Note: the PDK is modified. The flow below ran on IHP SG13G2 with a modified .lib file, in which the cells' delays, pin capacitances and power were randomly rescaled. The results are therefore not those of the original IHP SG13G2. The other PDK files (.lef, .gds, wire RC) are unchanged.

==> config.mk <==
export PLATFORM = ihp-sg13g2
export DESIGN_NAME = lsu_mem_master
export DESIGN_NICKNAME = d
export VERILOG_FILES = /design/src/rtl/lsu_pkg.sv /design/src/rtl/lsu_mem_master_lane_align.sv /design/src/rtl/lsu_mem_master.sv
export SDC_FILE = /design/constraint.sdc
export NUM_CORES = 1
export LEC_CHECK = 0
export ABC_AREA = 1
export ABC_CLOCK_PERIOD_IN_PS = 3350
export BUFFER_PORTS_ARGS = -buffer_cell sg13g2_buf_4
export CORE_MARGIN = 18
export CORE_UTILIZATION = 55
export CTS_CLUSTER_SIZE = 5
export DETAILED_ROUTE_END_ITERATION = 8
export LIB_FILES = /design/modified/sg13g2_stdcell_typ_1p20V_25C.lib
export PLACE_DENSITY = 0.93
export SYNTH_ARGS = -nofsm -noshare
export SYNTH_HDL_FRONTEND = slang
export SYNTH_SLANG_ARGS = --single-unit
==> constraint.sdc <==
create_clock -name i_clk -period 3.35 [get_ports i_clk]
set_input_delay 0.67 -clock i_clk [delete_from_list [all_inputs] [get_ports i_clk]]
set_output_delay 0.67 -clock i_clk [all_outputs]
set_load 0.01 [all_outputs]
==> src/rtl/lsu_pkg.sv <==
// Shared definitions for the load/store unit memory master.
package lsu_pkg;

  localparam logic [1:0] SIZE_BYTE = 2'd0;
  localparam logic [1:0] SIZE_HALF = 2'd1;
  localparam logic [1:0] SIZE_WORD = 2'd2;
  localparam logic [1:0] SIZE_ILL  = 2'd3;

  typedef enum logic [1:0] {
    ST_IDLE  = 2'd0,
    ST_READ  = 2'd1,
    ST_WRITE = 2'd2,
    ST_RESP  = 2'd3
  } lsu_state_e;

  // Natural alignment check on the low address bits; bytes are never misaligned.
  function automatic logic is_misaligned(input logic [1:0] size, input logic [1:0] lo);
    logic mis;
    mis = 1'b0;
    case (size)
      SIZE_HALF: mis = lo[0];
      SIZE_WORD: mis = (lo != 2'b00);
      default:   mis = 1'b0;
    endcase
    return mis;
  endfunction

endpackage

==> src/rtl/lsu_mem_master_lane_align.sv <==
// Lane steering: load extract/extend and sub-word store merge, purely combinational.
module lsu_lane_align
  import lsu_pkg::*;
(
  input  logic [1:0]  i_size,
  input  logic        i_unsigned,
  input  logic [1:0]  i_lane,
  input  logic [31:0] i_rdata,
  input  logic [31:0] i_wdata,
  output logic [31:0] o_load_data,
  output logic [31:0] o_merge_data
);

  logic [7:0]  w_byte;
  logic [15:0] w_half;

  // Select the addressed byte/half (little-endian) and extend it for loads.
  always_comb begin
    case (i_lane)
      2'd0:    w_byte = i_rdata[7:0];
      2'd1:    w_byte = i_rdata[15:8];
      2'd2:    w_byte = i_rdata[23:16];
      default: w_byte = i_rdata[31:24];
    endcase
    w_half = i_lane[1] ? i_rdata[31:16] : i_rdata[15:0];
    case (i_size)
      SIZE_BYTE: o_load_data = {{24{~i_unsigned & w_byte[7]}}, w_byte};
      SIZE_HALF: o_load_data = {{16{~i_unsigned & w_half[15]}}, w_half};
      default:   o_load_data = i_rdata;
    endcase
  end

  // Replace only the target lane(s) of the read word with the store data.
  always_comb begin
    o_merge_data = i_rdata;
    case (i_size)
      SIZE_BYTE: begin
        case (i_lane)
          2'd0:    o_merge_data[7:0]   = i_wdata[7:0];
          2'd1:    o_merge_data[15:8]  = i_wdata[7:0];
          2'd2:    o_merge_data[23:16] = i_wdata[7:0];
          default: o_merge_data[31:24] = i_wdata[7:0];
        endcase
      end
      SIZE_HALF: begin
        if (i_lane[1]) o_merge_data[31:16] = i_wdata[15:0];
        else           o_merge_data[15:0]  = i_wdata[15:0];
      end
      default: o_merge_data = i_wdata;
    endcase
  end

endmodule

==> src/rtl/lsu_mem_master.sv <==
// Requester side of the data memory port: one load/store in flight, RMW for sub-word stores.
//
// state    | meaning
// ---------+--------------------------------------------------------------
// ST_IDLE  | ready for a request; request fields latched on acceptance
// ST_READ  | memory read; captures load result or merged store word
// ST_WRITE | memory write of full or merged word
// ST_RESP  | one-cycle response pulse
module lsu_mem_master
  import lsu_pkg::*;
#(
  parameter int unsigned ADDR_W          = 32,
  parameter bit          ERR_ON_MISALIGN = 1'b1
) (
  input  logic              i_clk,
  input  logic              i_rst,
  input  logic              i_req_valid,
  output logic              o_req_ready,
  input  logic              i_req_we,
  input  logic [1:0]        i_req_size,
  input  logic              i_req_unsigned,
  input  logic [ADDR_W-1:0] i_req_addr,
  input  logic [31:0]       i_req_wdata,
  output logic              o_rsp_valid,
  output logic [31:0]       o_rsp_rdata,
  output logic              o_rsp_err,
  output logic              o_mem_w_en,
  output logic              o_mem_r_en,
  output logic [ADDR_W-1:0] o_mem_addr,
  output logic [31:0]       o_mem_din,
  input  logic [31:0]       i_mem_dout
);

  lsu_state_e        r_state;
  lsu_state_e        w_next_state;
  logic              r_we;
  logic [1:0]        r_size;
  logic              r_unsigned;
  logic [ADDR_W-1:0] r_addr;
  logic [31:0]       r_wdata;
  logic [31:0]       r_rdata;
  logic              r_err;

  logic              w_accept;
  logic              w_req_err;
  logic [ADDR_W-1:0] w_addr_fix;
  logic [ADDR_W-1:0] w_word_addr;
  logic [31:0]       w_load_data;
  logic [31:0]       w_merge_data;

  assign w_accept    = i_req_valid && (r_state == ST_IDLE);
  assign w_req_err   = (i_req_size == SIZE_ILL) ||
                       (ERR_ON_MISALIGN && is_misaligned(i_req_size, i_req_addr[1:0]));
  assign w_word_addr = {r_addr[ADDR_W-1:2], 2'b00};

  // With misalign errors disabled, silently clear the offending low address bits.
  always_comb begin
    w_addr_fix = i_req_addr;
    if (!ERR_ON_MISALIGN) begin
      if (i_req_size == SIZE_HALF)      w_addr_fix[0]   = 1'b0;
      else if (i_req_size == SIZE_WORD) w_addr_fix[1:0] = 2'b00;
    end
  end

  lsu_lane_align u_lane_align (
    .i_size       (r_size),
    .i_unsigned   (r_unsigned),
    .i_lane       (r_addr[1:0]),
    .i_rdata      (i_mem_dout),
    .i_wdata      (r_wdata),
    .o_load_data  (w_load_data),
    .o_merge_data (w_merge_data)
  );

  // State register; async reset aborts any transaction before its write edge.
  always_ff @(posedge i_clk or posedge i_rst) begin
    if (i_rst) r_state <= ST_IDLE;
    else       r_state <= w_next_state;
  end

  // Next-state decode and memory/response port drivers.
  always_comb begin
    w_next_state = r_state;
    o_req_ready  = 1'b0;
    o_mem_r_en   = 1'b0;
    o_mem_w_en   = 1'b0;
    o_mem_addr   = '0;
    o_mem_din    = '0;
    o_rsp_valid  = 1'b0;
    o_rsp_err    = 1'b0;
    o_rsp_rdata  = '0;
    case (r_state)
      ST_IDLE: begin
        o_req_ready = 1'b1;
        if (i_req_valid) begin
          if (w_req_err)                               w_next_state = ST_RESP;
          else if (!i_req_we || i_req_size != SIZE_WORD) w_next_state = ST_READ;
          else                                         w_next_state = ST_WRITE;
        end
      end
      ST_READ: begin
        o_mem_r_en   = 1'b1;
        o_mem_addr   = w_word_addr;
        w_next_state = r_we ? ST_WRITE : ST_RESP;
      end
      ST_WRITE: begin
        o_mem_w_en   = 1'b1;
        o_mem_addr   = w_word_addr;
        o_mem_din    = r_wdata;
        w_next_state = ST_RESP;
      end
      ST_RESP: begin
        o_rsp_valid  = 1'b1;
        o_rsp_err    = r_err;
        o_rsp_rdata  = r_rdata;
        w_next_state = ST_IDLE;
      end
      default: w_next_state = ST_IDLE;
    endcase
  end

  // Request latch at acceptance; READ folds mem_dout into load result or store word.
  always_ff @(posedge i_clk or posedge i_rst) begin
    if (i_rst) begin
      r_we       <= 1'b0;
      r_size     <= SIZE_BYTE;
      r_unsigned <= 1'b0;
      r_addr     <= '0;
      r_wdata    <= '0;
      r_rdata    <= '0;
      r_err      <= 1'b0;
    end else if (w_accept) begin
      r_we       <= i_req_we;
      r_size     <= i_req_size;
      r_unsigned <= i_req_unsigned;
      r_addr     <= w_addr_fix;
      r_wdata    <= i_req_wdata;
      r_rdata    <= '0;
      r_err      <= w_req_err;
    end else if (r_state == ST_READ) begin
      if (r_we) r_wdata <= w_merge_data;
      else      r_rdata <= w_load_data;
    end
  end

endmodule
==> ihp-sg13g2_excerpts/config.mk <==
# From ihp-sg13g2/config.mk (excerpt)
# A value set with ?= is a default, which the design's own settings replace.
export DONT_USE_CELLS += \
sg13g2_lgcp_1 \
sg13g2_sighold \
sg13g2_slgcp_1 \
sg13g2_dfrbp_2
export IO_PLACER_V ?= Metal2
export IO_PLACER_H ?= Metal3
export CORE_MARGIN ?= 17.5
export PLACE_DENSITY ?= 0.65
export MIN_ROUTING_LAYER    ?= Metal2
export MAX_ROUTING_LAYER    ?= Metal5
==> ihp-sg13g2_excerpts/tech.lef <==
# From ihp-sg13g2/lef/sg13g2_tech.lef (excerpt)
LAYER Metal1
  TYPE ROUTING ;
  DIRECTION HORIZONTAL ;
  PITCH 0.42 ;
  WIDTH 0.16 ;
END Metal1
LAYER Metal2
  TYPE ROUTING ;
  DIRECTION VERTICAL ;
  PITCH 0.48 ;
  WIDTH 0.20 ;
END Metal2
LAYER Metal3
  TYPE ROUTING ;
  DIRECTION HORIZONTAL ;
  PITCH 0.42 ;
  WIDTH 0.20 ;
END Metal3
LAYER Metal4
  TYPE ROUTING ;
  DIRECTION VERTICAL ;
  PITCH 0.48 ;
  WIDTH 0.20 ;
END Metal4
LAYER Metal5
  TYPE ROUTING ;
  DIRECTION HORIZONTAL ;
  PITCH 0.42 ;
  WIDTH 0.20 ;
END Metal5
# From ihp-sg13g2/lef/sg13g2_stdcell.lef (excerpt)
SITE CoreSite
  CLASS CORE ;
  SIZE 0.48 BY 3.78 ;
END CoreSite
==> ihp-sg13g2_excerpts/setRC.tcl <==
# From ihp-sg13g2/setRC.tcl (excerpt)
# Resistance in kohm and capacitance in pF, per um of wire. Final timing uses extracted values instead.
set_layer_rc -layer Metal2 -resistance 2.53519E-03 -capacitance 1.69121E-04
set_layer_rc -layer Metal3 -resistance 1.54329E-03 -capacitance 1.82832E-04
set_layer_rc -layer Metal4 -resistance 6.31424E-04 -capacitance 1.66454E-04
set_layer_rc -layer Metal5 -resistance 6.84051E-04 -capacitance 8.57431E-05
set_wire_rc -signal -resistance 2.07259E-03 -capacitance 1.73072E-04
set_wire_rc -clock -resistance 2.48603E-03 -capacitance 1.44812E-04
==> ihp-sg13g2_excerpts/modified/cells.lib <==
/* Modified .lib (not the original IHP SG13G2 values) */
/* Excerpt of the modified library that the flow read. It holds, for a selection of cell families,
   the type with the most instances after synthesis (run 1). Some cells of the worst setup path
   after synthesis (run 1) are included. Delay tables are given for some arcs of that path, cut to
   the rows and columns near its slews and loads. The other tables are samples, cut to their first
   index points. Other cells, attributes and tables are omitted. */
/* /design/modified/sg13g2_stdcell_typ_1p20V_25C.lib (modified) */
library (sg13g2_stdcell_typ_1p20V_25C) {
  delay_model : table_lookup;
  capacitive_load_unit (1,pf);
  leakage_power_unit : "1pW";
  time_unit : "1ns";
  voltage_unit : "1V";
  input_threshold_pct_fall : 50;
  input_threshold_pct_rise : 50;
  nom_voltage : 1.2;
  output_threshold_pct_fall : 50;
  output_threshold_pct_rise : 50;
  slew_lower_threshold_pct_fall : 20;
  slew_lower_threshold_pct_rise : 20;
  slew_upper_threshold_pct_fall : 80;
  slew_upper_threshold_pct_rise : 80;
  power_lut_template (POWER_7x7ds1) {
    variable_1 : input_transition_time;
    variable_2 : total_output_net_capacitance;
  }
  lu_table_template (TIMING_DELAY_7x7ds1) {
    variable_1 : input_net_transition;
    variable_2 : total_output_net_capacitance;
  }
  power_lut_template (passive_POWER_7x1ds1) {
    variable_1 : input_transition_time;
  }
  cell (sg13g2_a21oi_1) {
    area : 9.072;
    cell_leakage_power : 73.2653;
    pin (Y) {
      direction : "output";
      function : "!((A1*A2)+B1)";
      max_capacitance : 0.3;
      internal_power () {
        related_pin : "B1";
        rise_power (POWER_7x7ds1) {
          index_1 ("0.0186, 0.0966, 0.174");
          index_2 ("0.001, 0.0234");
          values ( \
            "0.00116853, 0.00140168", \
            "0.00113756, 0.00127201", \
            "0.0012178, 0.00123212" \
          );
        }
      }
    }
    pin (A1) {
      direction : "input";
      capacitance : 0.0029235;
    }
    pin (A2) {
      direction : "input";
      capacitance : 0.00295801;
    }
    pin (B1) {
      direction : "input";
      capacitance : 0.00279194;
    }
  }
  cell (sg13g2_a21oi_2) {
    area : 14.5152;
    pin (Y) {
      direction : "output";
      function : "!((A1*A2)+B1)";
      max_capacitance : 0.6;
      timing () {
        related_pin : "A1";
        timing_sense : negative_unate;
        timing_type : combinational;
        cell_rise (TIMING_DELAY_7x7ds1) {
          index_1 ("0.0186, 0.0966, 0.174");
          index_2 ("0.001, 0.0468");
          values ( \
            "0.039701, 0.166024", \
            "0.062587, 0.19613", \
            "0.0746228, 0.22136" \
          );
        }
      }
    }
    pin (A1) {
      direction : "input";
      capacitance : 0.00563865;
    }
    pin (A2) {
      direction : "input";
      capacitance : 0.00589787;
    }
    pin (B1) {
      direction : "input";
      capacitance : 0.00547091;
    }
  }
  cell (sg13g2_and2_1) {
    area : 9.072;
    cell_leakage_power : 78.4377;
    pin (X) {
      direction : "output";
      function : "(A*B)";
      max_capacitance : 0.3;
      timing () {
        related_pin : "A";
        timing_sense : positive_unate;
        timing_type : combinational;
        cell_rise (TIMING_DELAY_7x7ds1) {
          index_1 ("0.0186, 0.0966");
          index_2 ("0.001, 0.0234, 0.039");
          values ( \
            "0.0682864, 0.139134, 0.184149", \
            "0.101442, 0.173292, 0.218228" \
          );
        }
      }
    }
    pin (A) {
      direction : "input";
      capacitance : 0.00177979;
    }
    pin (B) {
      direction : "input";
      capacitance : 0.00177528;
    }
  }
  cell (sg13g2_buf_1) {
    area : 7.2576;
    cell_leakage_power : 66.1902;
    pin (X) {
      direction : "output";
      function : "A";
      max_capacitance : 0.3;
    }
    pin (A) {
      direction : "input";
      capacitance : 0.00217285;
    }
  }
  cell (sg13g2_buf_4) {
    area : 14.5152;
    pin (X) {
      direction : "output";
      function : "A";
      max_capacitance : 1.2;
      timing () {
        related_pin : "A";
        timing_sense : positive_unate;
        timing_type : combinational;
        cell_fall (TIMING_DELAY_7x7ds1) {
          index_1 ("0.0186, 0.0966, 0.174");
          index_2 ("0.001, 0.0936");
          values ( \
            "0.0424623, 0.0861193", \
            "0.0678947, 0.112237", \
            "0.084677, 0.130438" \
          );
        }
      }
    }
    pin (A) {
      direction : "input";
      capacitance : 0.00355406;
    }
  }
  cell (sg13g2_dfrbpq_1) {
    area : 48.9888;
    cell_leakage_power : 413.518;
    pin (Q) {
      direction : "output";
      function : "IQ";
      max_capacitance : 0.3;
      timing () {
        related_pin : "CLK";
        timing_sense : non_unate;
        timing_type : rising_edge;
        cell_rise (TIMING_DELAY_7x7ds1) {
          index_1 ("0.0186, 0.0966");
          index_2 ("0.001, 0.0234");
          values ( \
            "0.181322, 0.257005", \
            "0.224904, 0.301254" \
          );
        }
      }
    }
    pin (CLK) {
      direction : "input";
      capacitance : 0.00232653;
      internal_power () {
        rise_power (passive_POWER_7x1ds1) {
          index_1 ("0.0186, 0.0966, 0.174");
          values ( \
            "0.00740136, 0.00714254, 0.00716022" \
          );
        }
      }
    }
    pin (D) {
      direction : "input";
      capacitance : 0.00119248;
    }
    pin (RESET_B) {
      direction : "input";
      capacitance : 0.00427279;
    }
    ff (IQ,IQN) {
      clear : "RESET_B'";
      clocked_on : "CLK";
      next_state : "D";
    }
  }
  cell (sg13g2_inv_1) {
    area : 5.4432;
    cell_leakage_power : 39.062;
    pin (Y) {
      direction : "output";
      function : "!(A)";
      max_capacitance : 0.3;
      timing () {
        related_pin : "A";
        timing_sense : negative_unate;
        timing_type : combinational;
        cell_rise (TIMING_DELAY_7x7ds1) {
          index_1 ("0.0186, 0.0966, 0.174");
          index_2 ("0.001, 0.0234, 0.039");
          values ( \
            "0.0205647, 0.0848969, 0.128137", \
            "0.0398334, 0.127379, 0.172342", \
            "0.0494593, 0.16103, 0.211237" \
          );
        }
      }
    }
    pin (A) {
      direction : "input";
      capacitance : 0.00232263;
    }
  }
  cell (sg13g2_nand2_1) {
    area : 7.2576;
    cell_leakage_power : 34.9356;
    pin (Y) {
      direction : "output";
      function : "!(A*B)";
      max_capacitance : 0.3;
      timing () {
        related_pin : "A";
        timing_sense : negative_unate;
        timing_type : combinational;
        cell_fall (TIMING_DELAY_7x7ds1) {
          index_1 ("0.0186, 0.0966");
          index_2 ("0.001, 0.0234, 0.039");
          values ( \
            "0.0373851, 0.153936, 0.232975", \
            "0.0656347, 0.205343, 0.285419" \
          );
        }
      }
    }
    pin (A) {
      direction : "input";
      capacitance : 0.00251076;
    }
    pin (B) {
      direction : "input";
      capacitance : 0.00259096;
    }
  }
  cell (sg13g2_nor2_1) {
    area : 7.2576;
    cell_leakage_power : 59.7049;
    pin (Y) {
      direction : "output";
      function : "!(A+B)";
      max_capacitance : 0.3;
      internal_power () {
        related_pin : "B";
        rise_power (POWER_7x7ds1) {
          index_1 ("0.0186, 0.0966, 0.174");
          index_2 ("0.001, 0.0234, 0.039");
          values ( \
            "0.00180351, 0.00214083, 0.00214286", \
            "0.00173615, 0.00193633, 0.001965", \
            "0.00186057, 0.00191847, 0.00193384" \
          );
        }
      }
    }
    pin (A) {
      direction : "input";
      capacitance : 0.00258458;
    }
    pin (B) {
      direction : "input";
      capacitance : 0.0024812;
    }
  }
  cell (sg13g2_nor2b_2) {
    area : 12.7008;
    pin (Y) {
      direction : "output";
      function : "!(A+!B_N)";
      max_capacitance : 0.6;
      timing () {
        related_pin : "A";
        timing_sense : negative_unate;
        timing_type : combinational;
        cell_fall (TIMING_DELAY_7x7ds1) {
          index_1 ("0.0186, 0.0966, 0.174");
          index_2 ("0.001, 0.0468");
          values ( \
            "0.022659, 0.0861194", \
            "0.0444039, 0.138326", \
            "0.0558461, 0.177585" \
          );
        }
      }
    }
    pin (A) {
      direction : "input";
      capacitance : 0.0048209;
    }
    pin (B_N) {
      direction : "input";
      capacitance : 0.0022784;
    }
  }
  cell (sg13g2_o21ai_1) {
    area : 9.072;
    cell_leakage_power : 48.1232;
    pin (Y) {
      direction : "output";
      function : "!((A1+A2)*B1)";
      max_capacitance : 0.3;
      timing () {
        related_pin : "A1";
        timing_sense : negative_unate;
        timing_type : combinational;
        cell_rise (TIMING_DELAY_7x7ds1) {
          index_1 ("0.0186, 0.0966, 0.174");
          index_2 ("0.001, 0.0234");
          values ( \
            "0.0855571, 0.286243", \
            "0.122046, 0.327721", \
            "0.145772, 0.363219" \
          );
        }
      }
    }
    pin (A1) {
      direction : "input";
      capacitance : 0.00357384;
    }
    pin (A2) {
      direction : "input";
      capacitance : 0.00354104;
    }
    pin (B1) {
      direction : "input";
      capacitance : 0.00340221;
    }
  }
  cell (sg13g2_tielo) {
    area : 7.2576;
    cell_leakage_power : 43.9645;
    pin (L_LO) {
      direction : "output";
      function : "0";
    }
  }
}
(results with the modified .lib)
# --- The excerpt's cells in the synthesized netlist (run 1) ---
synth_cells_by_type:
  columns: ["cell_type", "count", "total_area_um2"]
  rows:
  - ["nor2_1", 148, 1074.1]
  - ["inv_1", 144, 783.8]
  - ["a21oi_1", 128, 1161.2]
  - ["dfrbpq_1", 103, 5045.8]
  - ["nand2_1", 65, 471.7]
  - ["buf_1", 36, 261.3]
  - ["o21ai_1", 14, 127.0]
  - ["buf_4", 4, 58.1]
  - ["a21oi_2", 3, 43.5]
  - ["nor2b_2", 1, 12.7]
  - ["and2_1", 1, 9.1]
  - ["tielo", 1, 7.3]
  - ["types not in the excerpt (16)", 182, 1855.6]
  - ["total", 830, 10911.3]

# --- Slew, load and delay along the worst setup path after synthesis (run 1) ---
# OpenSTA, ideal clock, no wires.
synth_launch:
  kind: "input to register"
  port_arrival_ns: 0.6700
synth_path_arcs:
  columns: ["cell_type", "pins", "edge_in_out", "in_slew_ns", "fanout", "load_cap_pF", "cell_delay_ns", "t_out_ns"]
  rows:
  - ["nor2_1", "B to Y", "rise to fall", 0.0000, 1, 0.0027, 0.0230, 0.6930]
  - ["a21oi_1", "B1 to Y", "fall to rise", 0.0314, 2, 0.0055, 0.0707, 0.7638]
  - ["nand2_1", "A to Y", "rise to fall", 0.0692, 2, 0.0082, 0.0981, 0.8618]
  - ["a21oi_2", "A1 to Y", "fall to rise", 0.0819, 9, 0.0253, 0.1284, 0.9903]
  - ["nor2b_2", "A to Y", "rise to fall", 0.1218, 1, 0.0034, 0.0535, 1.0438]
  - ["buf_4", "A to X", "fall to fall", 0.0355, 7, 0.0211, 0.0575, 1.1013]
  - ["buf_4", "A to X", "fall to fall", 0.0214, 10, 0.0295, 0.0568, 1.1581]
  - ["a21oi_1", "A1 to Y", "fall to rise", 0.0253, 1, 0.0026, 0.0542, 1.2123]
  - ["nor2b_1", "A to Y", "rise to fall", 0.0517, 1, 0.0023, 0.0389, 1.2512]
  - ["inv_1", "A to Y", "fall to rise", 0.0250, 1, 0.0012, 0.0227, 1.2739]
synth_path_end:
  t_arrival_ns: 1.2739
  t_required_ns: 3.2178
  slack_ns: 1.9439

(results with the modified .lib)
==> results.md, run 1 <==
* Max-fanout violation count at 1
* P&R area growth vs syn at 35.6%
* Final net count at between 1000 and 1500
* HPWL Detailed at roughly 23000 um
* Metal4 routed WL at approximately 1900 um
* Failing checks: max-fanout violations
* Clock Sink Count at 103
* Global Route Usage Sum at roughly an eighth
* Power per standard cell area at approximately 350 mW/mm2
* Initial antenna violation count at 0
* Total Power at between 0.005 and 0.006 W
* Post-CTS Repair Setup Buffers at 0
* Final Util at 75.5%
* Vias in the first global route at around 6200
* RSZ-0062 raised after global routing: false
* Req. time, crit path at approximately 2700 ps
* Max_cap viols at 0
* Root Buffer: buf_8
* Worst slew margin at between 80% and 90%
* DR vias at 6373
* #FFs+latches synth at slightly above 100
* Leakage at 304 nW
* Clock Skews at about 6.6 ps
* Detailed Route WL at approximately 28000 um
* # hold bufs at CTS at 0
* Hold/Removal Path Class: flop to flop
* Syn Std Cell Area at around 0.011 mm2
* # H-tree levels at 4
* Minimum clock period after layout at about 2000 ps
* Post-route ant nets at 0
* Share of cells above drive strength 1 at 23.0%
* Total core area at slightly below 0.02 mm2
* Antenna Cells at 0
* Leading cell type in the layout, fill and taps excluded: buf_4
* WS Path Type: flop to output pin
* Yosys cell types at 28
* CP max-delay cell: dfrbpq_1
* Vias/cell at slightly below 6
* Peak supply drop at about 14000 uV
* CP Capture Type: output pin
* CP bufs+invs at 6
* Clock Latency Late Sink at approximately 190 ps
* Tap cells at 0
* Pin count of the biggest net entering global routing at 17
* Crit share post-route at between 50% and 60%
* Final hold vios at 0
* Startpoint types: flop
* First-pass GRT wire length at ~43000 um
* Wire per inst at ~26 um
* Status: finished, violations left
* DR pass1 iterations at 5
* DRC viols at 0
* Metal3 WL at ~12000 um
* Metal2 Wirelength at ~14000 um
* Die X at between 150 and 200 um
* Cell count after placement at ~1100
* Clock-pin transition on the worst setup and hold timing paths at approximately 20 ps
* I/O pin cnt at 204
* Cell count after synthesis at 830
* Maximum clock insertion buffer count at 2
* Filler cell count at around 850
* CP delay by family, top: buffers and inverters
* Crit path top cell by count: buf_1
* CP Cell Sequence: inv_1 -> nor2_1 -> inv_1 -> buf_1 -> buf_1 -> buf_1 -> nor2b_1 -> buf_4
* Post_cts resized at 0
* # port buffers at 201
* Worst-Margin Slew at 342 ps
* Largest fanout on the critical path at 8
* CTS tree: built
* Setup_tns at 0 ps
* FMAX at approximately 510 MHz
* Die Ht at between 150 and 200 um
* Initial Utilization at between 50% and 60%
* Post-Layout Cell Count at around 1100
* Cell Rows at 37
* Die footprint at 0.0313 mm2
* Worst Hold Slack at roughly 300 ps
* Num CTS Buffers at 17
* Slew Viols, Final at 0
* Final setup fails at 0
* DRT iter0 DRCs at about 460
* Register area share after synthesis at 46.2%
* Crit path DAT at approximately 1300 ps
* GRT overflow at 0
* Most frequent cells in the layout: buf_4 (201), nor2_1 (148), inv_1 (144), a21oi_1 (128), dfrbpq_1 (103)
* Syn_area_per_cell at roughly 13 um2
* CP max stage delay at about 230 ps
* Synthesis Warnings at 1
* RD Place Congestion at 0.574
-- final cells by class --
cell class                 instances  area (um2)  share of cell area, %
sequential                       103        5050                   34.1
multi-input combinational        521        4530                   30.6
timing repair buffer             285        3530                   23.8
inverter                         151         853                   5.76
clock buffer                      26         831                   5.61
tie                                2        14.5                 0.0981
-- path summary, 6_finish.rpt --
kind	from	endpoint	slack [ps]	cells after the start
min in group asynchronous	i_rst	r_addr[26]	820	2
worst min register to register	r_addr[14]	r_addr[14]	310	2
max in group asynchronous	i_rst	r_wdata[27]	1850	7
worst min-delay path	r_addr[14]	r_addr[14]	310	2
worst max-delay path	r_state[1]	o_mem_din[22]	1390	8
worst max register to register	r_state[0]	r_rdata[24]	1860	11
-- Yosys cell counts --
library cell | count | area, um2
a21oi_1 | 128 | 1160
a21oi_2 | 3 | 43.5
a221oi_1 | 2 | 29.0
a22oi_1 | 62 | 673
and2_1 | 1 | 9.07
buf_1 | 36 | 261
buf_2 | 12 | 109
buf_4 | 4 | 58.1
buf_8 | 2 | 47.2
dfrbpq_1 | 103 | 5050
inv_1 | 144 | 784
inv_2 | 4 | 29.0
inv_4 | 2 | 21.8
inv_8 | 1 | 18.1
nand2_1 | 65 | 472
nand2_2 | 3 | 32.7
nand2b_1 | 2 | 18.1
nand3_1 | 10 | 90.7
nand3b_1 | 1 | 12.7
nand4_1 | 4 | 43.5
nor2_1 | 148 | 1070
nor2_2 | 6 | 65.3
nor2b_1 | 67 | 608
nor2b_2 | 1 | 12.7
nor3_1 | 1 | 9.07
nor3_2 | 3 | 49.0
o21ai_1 | 14 | 127
tielo | 1 | 7.26
-- state kept, by name (all words and copies together), names as in the netlist --
name,cells
r_addr,32
r_err,1
r_rdata,32
r_size,2
r_state,2
r_unsigned,1
r_wdata,32
r_we,1
-- power breakdown --
part	switching [W]	internal (W)	total, W
Clock	0.000350	0.000669	0.00102
Sequential	0.000149	0.00162	0.00177
Combinational	0.00138	0.000936	0.00232
Total	0.00188	0.00323	0.00511
-- per-stage QoR --
stage / setup slack [ps] / area [um2]
finish: 1390 / 14800
global route: 1210 / 14800
CTS: 1370 / 14800
detailed placement: 1620 / 14000
global placement: 1660 / 14000
floorplan: 899 / 10900
-- layer usage --
layer / track usage (%) / part of all wire [%]
Metal2: 31.1 / 50
Metal3: 18.3 / 43
Metal4: 0.378 / 6.7
Metal5: 0 / 0.14
-- worst reg2reg max path, stage by stage (launching register included) --
cell and delay, ps:
dfrbpq_1 230, inv_2 50, nor2_2 120, nand2_1 290
inv_4 70, nor2_2 90, buf_1 90, buf_1 80
buf_1 100, nand2_1 60, nor2b_1 130, inv_1 40
-- cells by family after synthesis --
| logic type | share of synthesized area, % |
|---|---|
| simple gates | 22.9 |
| compound gates | 18.6 |
| flops | 46.2 |
| other cells | 0.0665 |
| buf+inv | 12.2 |
Note: power is estimated with default switching activity, not from simulation.
==> inputs of run 2 (changes only) <==
--- a/config.mk
+++ b/config.mk
@@ -6,14 +6,14 @@
 export NUM_CORES = 1
 export LEC_CHECK = 0
 export ABC_AREA = 1
-export ABC_CLOCK_PERIOD_IN_PS = 3350
+export ABC_CLOCK_PERIOD_IN_PS = 1600
 export BUFFER_PORTS_ARGS = -buffer_cell sg13g2_buf_4
 export CORE_MARGIN = 18
-export CORE_UTILIZATION = 55
+export CORE_UTILIZATION = 48
 export CTS_CLUSTER_SIZE = 5
 export DETAILED_ROUTE_END_ITERATION = 8
 export LIB_FILES = /design/modified/sg13g2_stdcell_typ_1p20V_25C.lib
-export PLACE_DENSITY = 0.93
+export PLACE_DENSITY = 0.87
 export SYNTH_ARGS = -nofsm -noshare
 export SYNTH_HDL_FRONTEND = slang
 export SYNTH_SLANG_ARGS = --single-unit
==> constraint.sdc (replaced) <==
create_clock -name i_clk -period 1.6 [get_ports i_clk]
set_input_delay 0.32 -clock i_clk [delete_from_list [all_inputs] [get_ports i_clk]]
set_output_delay 0.32 -clock i_clk [all_outputs]
set_load 0.01 [all_outputs]
(results with the modified .lib)
==> results.md, run 2 (synthesis gave the netlist of run 1 again) <==
* Clock Latency Late Sink at between 150 and 200 ps
* Leakage at 416 nW
* Reg2reg path depth at 10
* Status: finished, violations left
* # hold bufs at CTS at 0
* Final setup fails at 0
* Post-Place Worst Slack at between 200 and 300 ps
* Clock Skews at roughly 5.4 ps
* Filler cell count at 1083
* CP Cell Sequence: inv_1 -> nor2_1 -> nor2_1 -> buf_1 -> nor2_1 -> buf_4
* Reg-to-Reg Start: r_state[0]
* Crit share post-route at 92.2%
* Worst slew margin at a little under nine tenths
* RD Place Congestion at approximately 0.58
* Antenna Cells at 0
* P&R area growth vs syn at 36.3%
* Die footprint at about 0.035 mm2
* First-pass GRT wire length at 42700 um
* Pin count of the biggest net entering global routing at 17
* Final WS setup at 124 ps
* Minimum clock period after layout at 1480 ps
* Root Buffer: buf_8
* Finished Cell Area at approximately 0.015 mm2
* Slew Viols, Final at 0
* Total core area at 0.0221 mm2
* CP max stage delay at approximately 230 ps
* Placed instance area at 0.0140 mm2
* Crit path DAT at ~1200 ps
* DRT iter0 DRCs at 443
* Worst-Margin Slew at between 300 and 400 ps
* DR pass1 iterations at 4
* Vias/cell at ~5.7
* Worst setup path startpoint: r_state[1]
* Startpoint types: flop
* Tap cells at 0
* CP Capture Type: output pin
* Largest fanout on the critical path at 8
* Detailed Route WL at approximately 28000 um
* R2R setup slack at 210 ps
* Power per standard cell area at about 720 mW/mm2
* Clock Sink Count at between 100 and 150
* Hold_sp: i_req_addr[10]
* Post-route ant nets at 0
* Hold worst-path end: r_addr[10]
* Share of cells above drive strength 1 at 23.0%
* CTS tree: built
* Top Registers: r_addr (32), r_rdata (32), r_wdata (32)
* RSZ-0062 raised after global routing: false
* Failing checks: max-fanout violations
* Crit path top cell by count: nor2_1
* Die Ht at roughly 190 um
* Global Route Usage Sum at 10.8%
* Worst Hold Slack at 300 ps
* Req. time, crit path at roughly 1300 ps
* # H-tree levels at 4
* Wire per inst at roughly 26 um
* DRC viols at 0
* Multi-input gate area at 0.00453 mm2
* Maximum clock insertion buffer count at 2
* HPWL Detailed at ~24000 um
* Post_cts resized at 0
* WS Path Type: flop to output pin
* Hold/Removal Path Class: primary input to flop
* Peak supply drop at about 14000 uV
* CP max-delay cell: dfrbpq_1
* Die X at 187 um
* DR vias at approximately 6300
* Hold Crit Depth at 3
* Post-CTS Repair Setup Buffers at 0
* Worst r2r dst: r_rdata[25]
* Initial antenna violation count at 0
* GRT overflow at 0
* Final hold vios at 0
* Final Util at roughly 67%
* Max_cap viols at 0
* Most frequent cells in the layout: buf_4 (201), nor2_1 (148), inv_1 (143), a21oi_1 (128), dfrbpq_1 (103)
* Leading cell type in the layout, fill and taps excluded: buf_4
* # port buffers at around 200
* Cell Rows at 39
* Final net count at 1193
* Register Area at 0.00505 mm2
* I/O pin cnt at just over 200
* Clock-pin transition on the worst setup and hold timing paths at 20 ps
* Initial Utilization at 49.3%
* Setup_tns at 0 ps
* Vias in the first global route at 6301
* Max-fanout violation count at 1
* FMAX at about 680 MHz
* Num CTS Buffers at 17
[run 2: changes by cell type in the layout (fill, tap and decap cells not counted)]
cell,change
inv_1,-1
buf_1,+8
buf_2,+1
inv_2,+1
[run 2: layout make-up]
cell class              instances  share of cell area [%]
clock buffers                  26                    5.59
inverters                     151                    5.75
multi-input cells             521                    30.5
flip-flops and latches        103                    33.9
tie cells                       2                  0.0976
repair buffers                294                    24.2
[run 2: power breakdown]
part / internal (W) / total, W / switching, W
Sequential: 0.00340 / 0.00372 / 0.000323
Combinational: 0.00198 / 0.00484 / 0.00286
Clock: 0.00140 / 0.00211 / 0.000705
Total: 0.00678 / 0.0107 / 0.00389
[run 2: critical path, delay by kind of cell, from the launching register on]
kind,cells,cell delay [ps]
AND/OR/NAND/NOR,3,490
buffers and inverters,3,250
flip-flops,1,230
[run 2: per-layer routing]
layer   track usage, %  wire [um]  vias up
Metal5               0         27        -
Metal1               -          -     3243
Metal4           0.669       1840        7
Metal3            17.6      13100      238
Metal2            26.1      13200     2772
[run 2: how the worst max path moves through the flow]
stage	cells past startpoint	slack (ps)	to
floorplan	1	260	r_addr[0]
global placement	7	300	o_rsp_rdata[26]
detailed placement	10	270	r_rdata[27]
CTS	7	70	o_rsp_rdata[26]
global route	7	6	o_rsp_rdata[26]
finish	6	120	o_mem_addr[24]
[run 2: stage by stage]
| step | instances | power, W |
|---|---|---|
| 5_1_grt | 1097 | 0.0114 |
| 4_1_cts | 1097 | 0.0107 |
| 2_1_floorplan | 831 | 0.00626 |
| 3_5_place_dp | 1071 | 0.00852 |
| 6_report | 1097 | 0.0107 |
| 3_3_place_gp | 1071 | 0.00836 |
==> inputs of run 3 (changes only) <==
--- a/config.mk
+++ b/config.mk
@@ -6,14 +6,14 @@
 export NUM_CORES = 1
 export LEC_CHECK = 0
 export ABC_AREA = 1
-export ABC_CLOCK_PERIOD_IN_PS = 1600
+export ABC_CLOCK_PERIOD_IN_PS = 1820
 export BUFFER_PORTS_ARGS = -buffer_cell sg13g2_buf_4
 export CORE_MARGIN = 18
-export CORE_UTILIZATION = 48
+export CORE_UTILIZATION = 55
 export CTS_CLUSTER_SIZE = 5
 export DETAILED_ROUTE_END_ITERATION = 8
 export LIB_FILES = /design/modified/sg13g2_stdcell_typ_1p20V_25C.lib
-export PLACE_DENSITY = 0.87
+export PLACE_DENSITY = 0.93
 export SYNTH_ARGS = -nofsm -noshare
 export SYNTH_HDL_FRONTEND = slang
 export SYNTH_SLANG_ARGS = --single-unit
==> constraint.sdc (replaced) <==
create_clock -name i_clk -period 1.82 [get_ports i_clk]
set_input_delay 0.364 -clock i_clk [delete_from_list [all_inputs] [get_ports i_clk]]
set_output_delay 0.364 -clock i_clk [all_outputs]
set_load 0.01 [all_outputs]
(results with the modified .lib)
==> results.md, run 3 (synthesis gave the netlist of run 1 again) <==
* Status: finished, violations left
* Failing checks: max-fanout violations
* Clock-pin transition on the worst setup and hold timing paths at about 20 ps
* Tap cells at 0
* Leading cell type in the layout, fill and taps excluded: buf_4
* Final hold vios at 0
* Final Util at between 70% and 80%
* Clock Latency Late Sink at roughly 190 ps
* Antenna Cells at 0
* Final setup fails at 0
* Final WS setup at around 250 ps
* Hold/Removal Path Class: flop to flop
* Largest fanout on the critical path at 8
* Crit share post-route at between 80% and 90%
* Max-fanout violation count at 1
* Internal at 0.00595 W
* Post-route ant nets at 0
* Vias/cell at about 5.9
* Reg-to-Reg Start: r_state[0]
* Global Route Usage Sum at about an eighth
* Setup_tns at 0 ps
* Pin count of the biggest net entering global routing at 17
* Num CTS Buffers at 17
* Worst-Margin Slew at about 320 ps
* Worst setup path startpoint: r_state[1]
* Req. time, crit path at approximately 1500 ps
* Clk pwr share at about a fifth
* Root Buffer: buf_8
* Combinational power share at approximately 46%
* Initial antenna violation count at 0
* Worst slew margin at 87.4%
* GRT overflow at 0
* Net Sw Frac at a little under two fifths
* Clock Skews at 9.50 ps
* Post-CTS Repair Setup Buffers at 0
* Total core area at between 0.015 and 0.02 mm2
* Leakage at about 300 nW
* Critical Path End: o_mem_addr[24]
* First-pass GRT wire length at ~44000 um
* RD Place Congestion at 0.571
* CP Capture Type: output pin
* NetSw at around 0.0035 W
* I/O pin cnt at just over 200
* DRT iter0 DRCs at approximately 620
* Minimum clock period after layout at approximately 1600 ps
* P&R area growth vs syn at 35.9%
* Crit path DAT at ~1200 ps
* Worst r2r dst: r_wdata[4]
* Power per standard cell area at roughly 640 mW/mm2
* CTS tree: built
* R2R setup slack at around 360 ps
* Max_cap viols at 0
* Vias in the first global route at roughly 6200
* DRC viols at 0
* Total Power at 0.00944 W
* Top Registers: r_addr (32), r_rdata (32), r_wdata (32)
* WS Path Type: flop to output pin
* Most frequent cells in the layout: buf_4 (201), nor2_1 (148), inv_1 (143), a21oi_1 (128), dfrbpq_1 (103)
* Reg2reg path depth at 9
* Peak supply drop at 8630 uV
* FMAX at between 600 and 700 MHz
* Die Ht at between 150 and 200 um
* Sequential share of power at roughly a third
* Die X at 177 um
* Post-Place Worst Slack at 424 ps
* Post_cts resized at 0
* Maximum clock insertion buffer count at 2
* Cell Rows at 37
* Cell count after placement at between 1000 and 1500
* Startpoint types: flop
* DR vias at ~6400
* # hold bufs at CTS at 0
* Slew Viols, Final at 0
* # port buffers at around 200
* Final net count at between 1000 and 1500
* # H-tree levels at 4
* HPWL Detailed at ~23000 um
* Initial Utilization at between 50 and 60%
* Share of cells above drive strength 1 at between 20% and 30%
* DR pass1 iterations at 5
* Die footprint at approximately 0.031 mm2
* RSZ-0062 raised after global routing: false
* Clock Sink Count at slightly above 100
* Detailed Route WL at around 29000 um
* Post-Layout Cell Count at around 1100
* Wire per inst at 26.4 um
run 3: cell count changes in the layout (fill, tap and decap cells not counted), sizes merged:
cell  change
buf       -6
run 3: critical path, stage by stage, from the launching register on:
cell and delay (ps):
dfrbpq_1 230, inv_1 50, nor2_1 190, nor2_1 180, buf_1 110, buf_1 90
nor2_1 90, buf_4 80
run 3: worst min path at each step:
stage                         startpoint    endpoint  slack (ps)  depth (start not counted)
after detailed placement      r_addr[26]  r_addr[26]         310                          2
final                         r_addr[26]  r_addr[26]         310                          2
after global routing      i_req_addr[30]  r_addr[30]         320                          3
after CTS                      r_addr[7]   r_addr[7]         310                          2
after global placement         r_addr[3]   r_addr[3]         300                          2
after floorplan               r_addr[10]  r_addr[10]         290                          2
run 3: power groups by stage:
stage | sequential, W | combinational, W | clock, W
4_1_cts | 0.00328 | 0.00427 | 0.00188
6_report | 0.00328 | 0.00430 | 0.00187
3_5_place_dp | 0.00328 | 0.00419 | 0
5_1_grt | 0.00334 | 0.00477 | 0.00196
3_3_place_gp | 0.00325 | 0.00405 | 0
2_1_floorplan | 0.00317 | 0.00234 | 0
run 3: layer usage:
metal   GRT usage (%)  routed length, um  part of all wire (%)  vias to the layer above
Metal5              0                  1                0.0035                        -
Metal4           1.02               2200                   7.6                        2
Metal3           18.5              12500                    44                      334
Metal2           31.4              14100                    49                     2854
Metal1              -                  -                     -                     3221
run 3: stage by stage:
| stage | instance area [um2] | hold slack (ps) |
|---|---|---|
| 2_1_floorplan | 10900 | 291 |
| 3_3_place_gp | 14000 | 303 |
| 3_5_place_dp | 14000 | 307 |
| 4_1_cts | 14800 | 313 |
| 5_1_grt | 14800 | 324 |
| 6_report | 14800 | 312 |
run 3: cell type report:
type                            count  area [um2]
Fill cell                         839        4780
Sequential cell                   103        5050
Inverter                          151         855
Clock buffer                       26         831
Multi-Input combinational cell    521        4530
Timing Repair Buffer              288        3550
Tie cell                            2        14.5
